<file path="src/rtl/kmkz_ahb_arbiter.sv">
// Two-master to one-slave AHB-Lite arbiter for the core's I and D ports.
// Each forwarded transfer is SINGLE/NONSEQ. A losing request waits in a one-entry pending buffer.
module kmkz_ahb_arbiter #(
  parameter int g_d_priority = 0
) (
  input  logic        CLK,
  input  logic        nRST,
  input  logic [31:0] HADDR_I,
  input  logic [1:0]  HTRANS_I,
  input  logic [2:0]  HSIZE_I,
  input  logic [3:0]  HPROT_I,
  input  logic        HWRITE_I,
  input  logic [31:0] HWDATA_I,
  input  logic [2:0]  HBURST_I,
  input  logic        HMASTLOCK_I,
  output logic [31:0] HRDATA_I,
  output logic        HREADY_I,
  output logic        HRESP_I,
  input  logic [31:0] HADDR_D,
  input  logic [1:0]  HTRANS_D,
  input  logic [2:0]  HSIZE_D,
  input  logic [3:0]  HPROT_D,
  input  logic        HWRITE_D,
  input  logic [31:0] HWDATA_D,
  input  logic [2:0]  HBURST_D,
  input  logic        HMASTLOCK_D,
  output logic [31:0] HRDATA_D,
  output logic        HREADY_D,
  output logic        HRESP_D,
  output logic [31:0] HADDR_M,
  output logic [1:0]  HTRANS_M,
  output logic [2:0]  HSIZE_M,
  output logic [3:0]  HPROT_M,
  output logic        HWRITE_M,
  output logic [2:0]  HBURST_M,
  output logic        HMASTLOCK_M,
  output logic [31:0] HWDATA_M,
  input  logic [31:0] HRDATA_M,
  input  logic        HREADY_M,
  input  logic        HRESP_M
);

  typedef struct packed {
    logic [31:0] addr;
    logic [2:0]  size;
    logic [3:0]  prot;
    logic        write;
  } req_t;

  typedef enum logic [1:0] {OWN_NONE, OWN_I, OWN_D} own_t;

  // Index 0 is the instruction master, index 1 the data master.
  req_t [1:0] live, pend_req, cand_req;
  logic [1:0] pend_vld, trans_req, is_own, hready_x, acc, cand, win;
  own_t       dp_owner;
  logic       last_d;
  req_t       sel, last_q;
  logic       any_win;

  assign live[0]      = {HADDR_I, HSIZE_I, HPROT_I, HWRITE_I};
  assign live[1]      = {HADDR_D, HSIZE_D, HPROT_D, HWRITE_D};
  assign trans_req    = {HTRANS_D[1], HTRANS_I[1]};
  assign is_own       = {dp_owner == OWN_D, dp_owner == OWN_I};

  always_comb begin
    hready_x = '1;
    acc      = '0;
    cand     = '0;
    cand_req = live;
    for (int m = 0; m < 2; m++) begin
      if (pend_vld[m])    hready_x[m] = 1'b0;
      else if (is_own[m]) hready_x[m] = HREADY_M;
      // Live requests are masked during reset so nothing leaks onto the slave bus.
      acc[m]  = hready_x[m] & trans_req[m] & nRST;
      cand[m] = (pend_vld[m] | acc[m]) & HREADY_M;
      if (pend_vld[m]) cand_req[m] = pend_req[m];
    end
  end

  // Round-robin favours whichever master was not granted last.
  always_comb begin
    win = cand;
    if (cand == 2'b11) begin
      if (g_d_priority != 0 || !last_d) win = 2'b10;
      else                              win = 2'b01;
    end
  end

  assign any_win = |win;
  assign sel     = win[1] ? cand_req[1] : cand_req[0];

  assign HTRANS_M                             = any_win ? 2'b10 : 2'b00;
  assign {HADDR_M, HSIZE_M, HPROT_M, HWRITE_M} = any_win ? sel : last_q;
  assign HBURST_M    = 3'b000;
  assign HMASTLOCK_M = 1'b0;

  always_ff @(posedge CLK or negedge nRST) begin
    if (!nRST) begin
      pend_vld <= '0;
      pend_req <= '0;
      dp_owner <= OWN_NONE;
      last_d   <= 1'b1;
      last_q   <= '0;
    end else begin
      for (int m = 0; m < 2; m++) begin
        if (win[m]) pend_vld[m] <= 1'b0;
        else if (acc[m]) begin
          pend_vld[m] <= 1'b1;
          pend_req[m] <= live[m];
        end
      end
      if (HREADY_M) dp_owner <= win[1] ? OWN_D : (win[0] ? OWN_I : OWN_NONE);
      if (any_win) begin
        last_d <= win[1];
        last_q <= sel;
      end
    end
  end

  always_comb begin
    case (dp_owner)
      OWN_I:   HWDATA_M = HWDATA_I;
      OWN_D:   HWDATA_M = HWDATA_D;
      default: HWDATA_M = '0;
    endcase
  end

  assign HREADY_I = hready_x[0];
  assign HREADY_D = hready_x[1];
  assign HRESP_I  = is_own[0] & HRESP_M;
  assign HRESP_D  = is_own[1] & HRESP_M;
  assign HRDATA_I = HRDATA_M;
  assign HRDATA_D = HRDATA_M;

  logic unused_ok;
  assign unused_ok = ^{HBURST_I, HBURST_D, HMASTLOCK_I, HMASTLOCK_D, HTRANS_I[0], HTRANS_D[0]};

endmodule

</file>
<file path="config.mk">
export PLATFORM = asap7
export DESIGN_NAME = kmkz_ahb_arbiter
export DESIGN_NICKNAME = d
export VERILOG_FILES = /design/src/rtl/kmkz_ahb_arbiter.sv
export SDC_FILE = /design/constraint.sdc
export NUM_CORES = 1
export LEC_CHECK = 0
export BUFFER_PORTS_ARGS = -buffer_cell BUFx2_ASAP7_75t_R
export CORE_ASPECT_RATIO = 1.75
export CORE_UTILIZATION = 41
export CORNER = BC
export CTS_CLUSTER_SIZE = 25
export DETAILED_ROUTE_END_ITERATION = 16
export GPL_TIMING_DRIVEN = 0
export HOLD_SLACK_MARGIN = 10.0
export PLACE_DENSITY = 0.74
export SYNTH_ARGS = -nofsm -noshare
export SYNTH_HDL_FRONTEND = slang
export SYNTH_SLANG_ARGS = --single-unit
</file>
<file path="constraint.sdc">
# times in ps, capacitances in fF
create_clock -name CLK -period 260 [get_ports CLK]
set_clock_uncertainty 15 [all_clocks]
set_input_delay 0 -clock CLK [delete_from_list [all_inputs] [get_ports CLK]]
set_output_delay 0 -clock CLK [all_outputs]
set_load 5 [all_outputs]
</file>
==> results_dict.tcl, run 1 <==
set metrics [dict create \
    setup_ws_ps -15.46 \
    startpoint_type "flip-flop" \
    p_per_area_nw_per_um2 31230 \
    io_pins 338 \
    fin_crit_ps 275.5 \
    drive_above_1_share_pct 68.53 \
    n_antenna_cell 0 \
    wire_per_inst_um 2.034 \
    use_m3_pct 28.05 \
    antenna_left 0 \
    cts_inserted_buffers 17 \
    path_class "flip-flop to output pin" \
    cap_violations 0 \
    port_buffers 290 \
    ys_types 25 \
    cp-end-kind "output pin" \
    grt_pass1_wl_um 5715 \
    combPwrFrac_pct 57.2 \
    clockBufferDepth 2 \
    p_leak_nw 116.9 \
    chipHeight_um 24.32 \
    hold_viol_final 0 \
    nFillCells 1274 \
    path_clk_slew_ps 10 \
    grt_busiest_layer "M3" \
    dp.cells 1435 \
    crit_path_cell_trace "BUFx3 -> BUFx6f -> AO21x2 -> BUFx3 -> BUFx3 -> NAND2x1 -> OA21x2 -> AO21x1 -> BUFx3" \
    place_congestion 0.5763 \
    synth-seq-cells 125 \
    synth_warnings 1 \
    vias 12520 \
    grtUsageTotal_pct 12.66 \
    coreArea_um2 281.0 \
    violations "setup timing" \
    cp_slowest_stage_delay_ps 42 \
    worstHoldPathType "input pin to flip-flop" \
    die_w_um 14.76 \
    clockRootBuffer "BUFx8" \
    grt_overflow 0 \
    syn_inst 851 \
    htree_levels 4 \
    status "finished with violations" \
    die_area_um2 358.9 \
    rsz0062_at_grt "yes" \
    maxSlewViolCount 0 \
    drc_errors 0 \
    crit_arrival_ps 260 \
    switching_share_pct 35.41 \
    finalNonFillerCells 2026 \
    whs_ps 11.01 \
    reg2reg_slack_ps 16 \
    grt_use_m2_pct 24.21 \
    critPathMaxFanout 5 \
    finalCritPeriodShare_pct 105.9 \
    syn_avg_cell_area_um2 0.1372 \
    drt_first_pass_iters 4 \
    crit_top_cell "BUFx3" \
    drt-total-wl_um 4120 \
    cp.required_ps 245 \
    slew_headroom_pct 45.95 \
    area_growth_pct 73.90 \
    fp-row-count 82 \
    switching_power_mw 2.246 \
    syn_area_um2 116.8 \
    start_util_pct 41.56 \
    fmax_mhz 3630 \
    internal-power_mw 4.096 \
    final_nets 2041 \
    clk_latency_ps 61 \
    drt_iter0_drc 219 \
    clockPowerShare_pct 18.2 \
    hpwl_um 2528 \
    seqPwrFrac_pct 24.6 \
    worst_pin_slew_ps 173.0 \
    grt_max_degree 44 \
    slowest_stage "DFFASRHQNx1" \
    ys_seq_area_share_pct 40.58 \
    use_m4_pct 5.201 \
    setup-violations-final 40 \
    clock-sinks 125 \
    via_per_inst 6.178 \
    first_global_vias 11280 \
    tritoncts "done" \
    vdd_drop_max_mv 8.947 \
]
stage by stage:
stage	worst slack (ps)	total power [mW]	area, um^2	setup TNS [ps]	util [%]
floorplan	57.02	3.771	122.4	0	-
global placement	-144.6	4.310	148.3	-21612	52.78
detailed placement	-1.201	4.331	148.9	-4.988	53.01
CTS	-12.84	6.202	186.5	-442.9	66.38
global route	-20.11	6.492	203.0	-735.1	72.27
finish	-15.46	6.341	203.0	-486.4	72.27
cells by family after synthesis:
kind of cell    share of synthesized area, %
simple gates                           18.93
flops                                  40.58
buf+inv                                11.15
other cells                          0.07493
compound gates                         29.26
placed cells by master, fill, tap and decap left out, drive strengths merged:
master and count:
OA21 86, OAI21 1, AO31 1, AO211 1, OA211 41, AND2 3, TIEHI 125, AOI21 2
BUF 1017, OR2 42, AO21 163, NAND2 84, AO22 33, OAI22 1, NOR2 120, AND3 3
INV 9, TIELO 5, DFFASRHQN 125
state kept, by name, indices dropped and copies added (netlist names):
name and count:
dp_owner 2, last_d 1, last_q 40, pend_req 80, pend_vld 2
power by group through the flow:
stage | combinational (mW) | clock [mW] | sequential (mW)
after detailed placement | 2.77 | 0 | 1.57
after CTS | 3.49 | 1.16 | 1.55
after global routing | 3.73 | 1.18 | 1.58
after floorplan | 2.23 | 0 | 1.54
after global placement | 2.74 | 0 | 1.57
final | 3.63 | 1.15 | 1.56
what timing repair did:
action | in CTS | in global routing
endpoints found under the setup margin | 41 | 41
cloned | 14 | 0
pin swaps | 10 | 6
gates resized for setup | 200 | 6
hold buffers | 303 | 220
hold endpoints to repair | 250 | 95
setup buffers | 23 | 1
area by class of cell:
cell class                      count  area, um^2  area share, %
Clock inverter                      2      0.1458        0.07181
Buffer                            136       13.88          6.836
Tap cell                          164       4.782          2.355
Sequential cell                   125       47.39          23.34
Multi-Input combinational cell    581       56.40          27.78
Timing Repair Buffer              851       67.01          33.00
Tie cell                          130       5.686          2.801
Clock buffer                       30       7.421          3.655
Inverter                            7      0.3353         0.1652
Yosys cell counts, drive strengths merged:
library cell    n  area [um^2]
OAI22           1       0.1458
AO211           1       0.2333
AND3            3       0.2624
OR2            42        3.674
DFFASRHQN     125        47.39
OA211          41        4.782
NOR2          120        10.50
AO21          163        15.41
AND2            3       0.2624
BUF           137        12.71
OAI21           1       0.1166
AO31            1       0.2333
AO22           33        4.330
TIEHI           1      0.04374
INV             7       0.3062
AOI21           2       0.2333
NAND2          84        7.407
TIELO           1      0.04374
OA21           85        8.675
worst paths after layout:
kind | to | depth (start not counted) | from
max | HADDR_M[31] | 9 | pend_vld[0]$_DFFE_PN0P_
min | pend_req[73]$_DFFE_PN0P_ | 8 | HADDR_D[25]
max reg2reg | pend_req[26]$_DFFE_PN0P_ | 9 | dp_owner[0]$_DFFE_PN0P_
min reg2reg | pend_req[63]$_DFFE_PN0P_ | 2 | pend_req[63]$_DFFE_PN0P_
max in group asynchronous | last_d$_DFFE_PN1P_ | 8 | nRST
min in group asynchronous | last_q[1]$_DFF_PN0_ | 8 | nRST
per-layer routing:
| layer | vias up | share of wire (%) | wire [um] |
|---|---|---|---|
| M7 | - | 0 | 0 |
| M6 | 0 | 0 | 0 |
| M5 | 0 | 4.9 | 202 |
| M4 | 202 | 12 | 497 |
| M3 | 1026 | 54 | 2205 |
| M2 | 6594 | 29 | 1214 |
| M1 | 4694 | - | - |
worst max-delay path, delay by kind of cell (launching register included):
family	cells	cell delay, ps
buf+inv	5	92
flops	1	42
compound gates	3	54
simple gates	1	8
No activity file was read; power rests on OpenSTA's default activity.
==> run 2: changes to the inputs <==
- CORE_UTILIZATION: 41 -> 50
- CTS_BUF_LIST: default -> BUFx4_ASAP7_75t_R BUFx8_ASAP7_75t_R BUFx16f_ASAP7_75t_R
- PLACE_DENSITY: 0.74 -> 0.86
- clock period: 260 -> 340 ps (I/O delays scaled with it)
==> results_dict.tcl, run 2 (same netlist as run 1, synthesis figures left out) <==
set metrics [dict create \
    clockBufferDepth 2 \
    cap_violations 0 \
    slew_headroom_pct 46.29 \
    clockRootBuffer "BUFx4" \
    antenna_left 0 \
    clock-sinks 125 \
    dr_wl_m3_um 2575 \
    vias 13780 \
    final_nets 2122 \
    first_global_vias 10880 \
    maxSlewViolCount 0 \
    status "finished with violations" \
    dpl_cell_area_um2 148.5 \
    grt_max_degree 45 \
    drc_errors 0 \
    area_growth_pct 72.90 \
    drive_above_1_share_pct 69.67 \
    worst_pin_slew_ps 171.9 \
    finalNonFillerCells 2090 \
    grtUsageTotal_pct 13.93 \
    largest_register_ffs 80 \
    vdd_drop_max_mv 7.310 \
    n_antenna_cell 0 \
    critPathMaxFanout 44 \
    via_per_inst 6.594 \
    coreArea_um2 229.8 \
    cp-end-kind "output pin" \
    p_per_area_nw_per_um2 23560 \
    crit_arrival_ps 308 \
    hold_viol_final 93 \
    top_register "pend_req" \
    wl_m4_um 669 \
    violations "hold timing" \
    io_pins 338 \
    final_cell_mix "1023 x BUFx2, 125 x DFFASRHQNx1, 125 x TIEHIx1" \
    clk_latency_ps 82 \
    grt_overflow 0 \
    dp.cells 1419 \
    drt_iter0_drc 251 \
    startpoint_type "input pin" \
    grt_pass1_wl_um 5335 \
    tns_ps 0 \
    path_class "input pin to output pin" \
    p_leak_nw 111.6 \
    tritoncts "done" \
    nFillCells 745 \
    fmax_mhz 3100 \
    mostFrequentLayoutCell "BUFx2" \
    drt-total-wl_um 4742 \
    htree_levels 4 \
    port_buffers 290 \
    path_clk_slew_ps 10 \
    hpwl_um 2418 \
    finalCritPeriodShare_pct 94.88 \
    wire_per_inst_um 2.269 \
    fin_crit_ps 322.6 \
    setup-violations-final 0 \
    whs_ps -62.56 \
    cts_inserted_buffers 17 \
    chipHeight_um 22.21 \
    finalInstanceArea_um2 201.9 \
    fp-row-count 74 \
    worstHoldPathType "input pin to async pin" \
    die_area_um2 301.0 \
    place_congestion 0.6158 \
    reg_top3 "pend_req (80), last_q (40)" \
    m2Wirelength_um 1272 \
    start_util_pct 50.81 \
    die_w_um 13.55 \
    cp.required_ps 325 \
    drt_first_pass_iters 4 \
]
[run 2: timing repair]
item                                    in CTS  in global routing
gates resized for setup                      0                  0
setup buffers                                0                  0
endpoints found under the hold margin      250                208
hold buffers                               292                349
endpoints found under the setup margin       0                 38
[run 2: worst max-delay path: stages]
cell	delay [ps]
BUFx3	10
BUFx2	51
BUFx16f	41
BUFx16f	29
AND2x2	21
OA21x2	23
BUFx3	23
OR2x2	19
OA211x2	25
AO21x2	20
BUFx2	20
[run 2: metal layers]
metal  global-route usage (%)  part of all wire, %  vias to the layer above
M7                          0                    0                        -
M1                          -                    -                     4853
M4                      5.810                   14                      237
M6                          0                    0                        0
M5                      4.304                  4.7                        4
M3                      31.76                   54                     1522
M2                      25.70                   27                     7166
[run 2: area by class of cell]
| cell class | count | area (um^2) | share of cell area, % |
|---|---|---|---|
| Clock inverter | 7 | 0.4374 | 0.2167 |
| Tap cell | 148 | 4.316 | 2.138 |
| Clock buffer | 24 | 6.313 | 3.127 |
| Sequential cell | 125 | 47.39 | 23.47 |
| Multi-Input combinational cell | 580 | 56.26 | 27.87 |
| Tie cell | 130 | 5.686 | 2.817 |
| Buffer | 137 | 12.71 | 6.298 |
| Timing Repair Buffer | 932 | 68.45 | 33.91 |
| Inverter | 7 | 0.3062 | 0.1517 |
[run 2: path summary, 6_finish.rpt]
check | cells past startpoint | slack, ps | to | start
max in group asynchronous | 4 | 242 | pend_req[1]$_DFFE_PN0P_ | nRST
worst min register to register | 1 | 31 | last_d$_DFFE_PN1P_ | last_d$_DFFE_PN1P_
worst max register to register | 10 | 83 | pend_req[18]$_DFFE_PN0P_ | dp_owner[0]$_DFFE_PN0P_
min in group CLK | 5 | -39 | pend_req[21]$_DFFE_PN0P_ | HADDR_I[13]
worst max-delay path | 11 | 17 | HADDR_M[29] | nRST
worst min-delay path | 2 | -63 | last_q[27]$_DFF_PN0_ | nRST
[run 2: where the power goes]
part / internal, mW / switching (mW)
logic: 1.45 / 1.27
registers: 0.974 / 0.237
clock network: 0.548 / 0.278
[run 2: metrics by stage]
step	util (%)	power, mW	hold WS, ps	setup WS (ps)
3_5_place_dp	64.60	3.286	1.328	48.16
4_1_cts	76.81	4.366	-50.13	4.197
5_1_grt	87.84	4.834	-59.22	-1.430
3_3_place_gp	64.32	3.268	2.498	-62.54
6_report	87.84	4.755	-62.56	17.41
2_1_floorplan	-	2.884	-40.79	137.0
==> run 3: changes to the inputs <==
- REMOVE_ABC_BUFFERS: default -> 1
==> results_dict.tcl, run 3 (same netlist as run 1, synthesis figures left out) <==
set metrics [dict create \
    status "finished with violations" \
    violations "hold timing, setup timing" \
    drive_above_1_share_pct 65.52 \
    setup-violations-final 11 \
    clockBufferDepth 2 \
    hold_viol_final 120 \
    critPathMaxFanout 32 \
    finalCritPeriodShare_pct 102.4 \
    drt_iter0_drc 235 \
    fp-row-count 74 \
    tns_ps -44.28 \
    tritoncts "done" \
    hpwl_um 2109 \
    first_global_vias 10080 \
    worst_pin_slew_ps 197.4 \
    final_cell_mix "789 x BUFx2, 125 x DFFASRHQNx1, 125 x TIEHIx1" \
    start_util_pct 50.81 \
    grt_max_degree 44 \
    fmax_mhz 2872 \
    rr_worst_depth 6 \
    area_growth_pct 57.64 \
    die_w_um 13.55 \
    grtUsageTotal_pct 14.68 \
    vias 12550 \
    cp-end-kind "output pin" \
    drt_first_pass_iters 4 \
    grt_overflow 0 \
    whs_ps -24.69 \
    p_total_mw 4.453 \
    via_per_inst 6.826 \
    dp.cells 1229 \
    cp-startpoint "pend_vld[0]$_DFFE_PN0P_" \
    dr_wl_m3_um 2258 \
    n_antenna_cell 0 \
    clk_latency_ps 81 \
    chipHeight_um 22.21 \
    finalNonFillerCells 1839 \
    dp_slack_ps -149.7 \
    startpoint_type "flip-flop" \
    die_area_um2 301.0 \
    p_leak_nw 98.93 \
    htree_levels 4 \
    hp-start "HREADY_M" \
    place_congestion 0.5780 \
    holdPathStages 5 \
    vdd_drop_max_mv 8.206 \
    p_per_area_nw_per_um2 24190 \
    highest_layer "M7" \
    finalCoreUtilization_pct 80.09 \
    clockRootBuffer "BUFx4" \
    coreArea_um2 229.8 \
    grt_pass1_wl_um 5380 \
    wl_m4_um 661 \
    final_nets 1870 \
    top_register "pend_req" \
    port_buffers 226 \
    clock-sinks 125 \
    r2r_start "pend_vld[0]$_DFFE_PN0P_" \
    largest_register_ffs 80 \
    path_clk_slew_ps 10 \
    maxSlewViolCount 0 \
    setup_ws_ps -8.235 \
    mostFrequentLayoutCell "BUFx2" \
    crit_arrival_ps 333 \
    rsz0062_at_grt "yes" \
    drt-total-wl_um 4452 \
    worstHoldPathType "input pin to flip-flop" \
    cts_inserted_buffers 17 \
    path_class "flip-flop to output pin" \
    cp.required_ps 325 \
    cap_violations 0 \
    slew_headroom_pct 38.32 \
    wire_per_inst_um 2.421 \
    fin_crit_ps 348.2 \
    drc_errors 0 \
    reg_top3 "pend_req (80), last_q (40)" \
    antenna_left 0 \
    m2Wirelength_um 1237 \
    nFillCells 827 \
    io_pins 338 \
]
==> run 3: cell types whose count changed in the layout (fill, tap and decap cells not counted), sizes merged <==
cell	delta
AO211	+1
AO21	+2
INV	-2
OA21	+2
BUF	-254
==> run 3: final cells by class <==
cell class | count | area [um^2] | share of cell area (%)
sequential | 125 | 47.39 | 25.74
clock buffer | 27 | 6.765 | 3.676
inverter | 7 | 0.3208 | 0.1743
tap | 148 | 4.316 | 2.345
timing repair buffer | 812 | 62.10 | 33.74
multi-input combinational | 585 | 57.15 | 31.05
clock inverter | 5 | 0.3353 | 0.1822
tie | 130 | 5.686 | 3.089
==> run 3: final timing paths <==
check	endpoint	slack [ps]
max	HADDR_M[12]	-8
min reg2reg	last_d$_DFFE_PN1P_	30
max reg2reg	pend_req[60]$_DFFE_PN0P_	3
max in group asynchronous	pend_req[40]$_DFFE_PN0P_	207
min	dp_owner[1]$_DFFE_PN0P_	-25
min in group asynchronous	pend_req[49]$_DFFE_PN0P_	18
==> run 3: metal layers <==
metal	global-route usage, %	vias up
M7	0	-
M6	2.455	14
M5	4.868	64
M4	6.440	273
M3	31.07	1334
M2	28.06	6507
M1	-	4361
==> run 3: through the flow <==
stage	area (um^2)	hold slack, ps
global route	184.1	-25.87
detailed placement	134.0	-14.79
CTS	161.1	-60.60
finish	184.1	-24.69
global placement	130.4	-14.79
floorplan	109.6	-40.79
==> run 3: what timing repair did <==
action / 4_1_cts / 5_1_grt
pin swaps: 3 / 2
setup buffers: 5 / 3
hold buffers: 258 / 307
gates cloned: 5 / 0
hold endpoints to repair: 314 / 189
endpoints found under the setup margin: 161 / 63
gates resized for setup: 3 / 5
==> run 3: critical path, cell delays in order (launching register included) <==
cell and delay [ps]:
DFFASRHQNx1 45, BUFx12 22, BUFx12 19, AO21x2 25, BUFx16f 19, BUFx16f 20, NAND2x1 18, OA21x2 18
AO21x2 18, BUFx2 21
==> run 3: power breakdown <==
group,leakage (nW),total (mW),switching (mW),internal (mW)
Clock,6.80,0.855,0.275,0.580
Combinational,77.3,2.39,1.15,1.24
Sequential,14.8,1.21,0.236,0.974
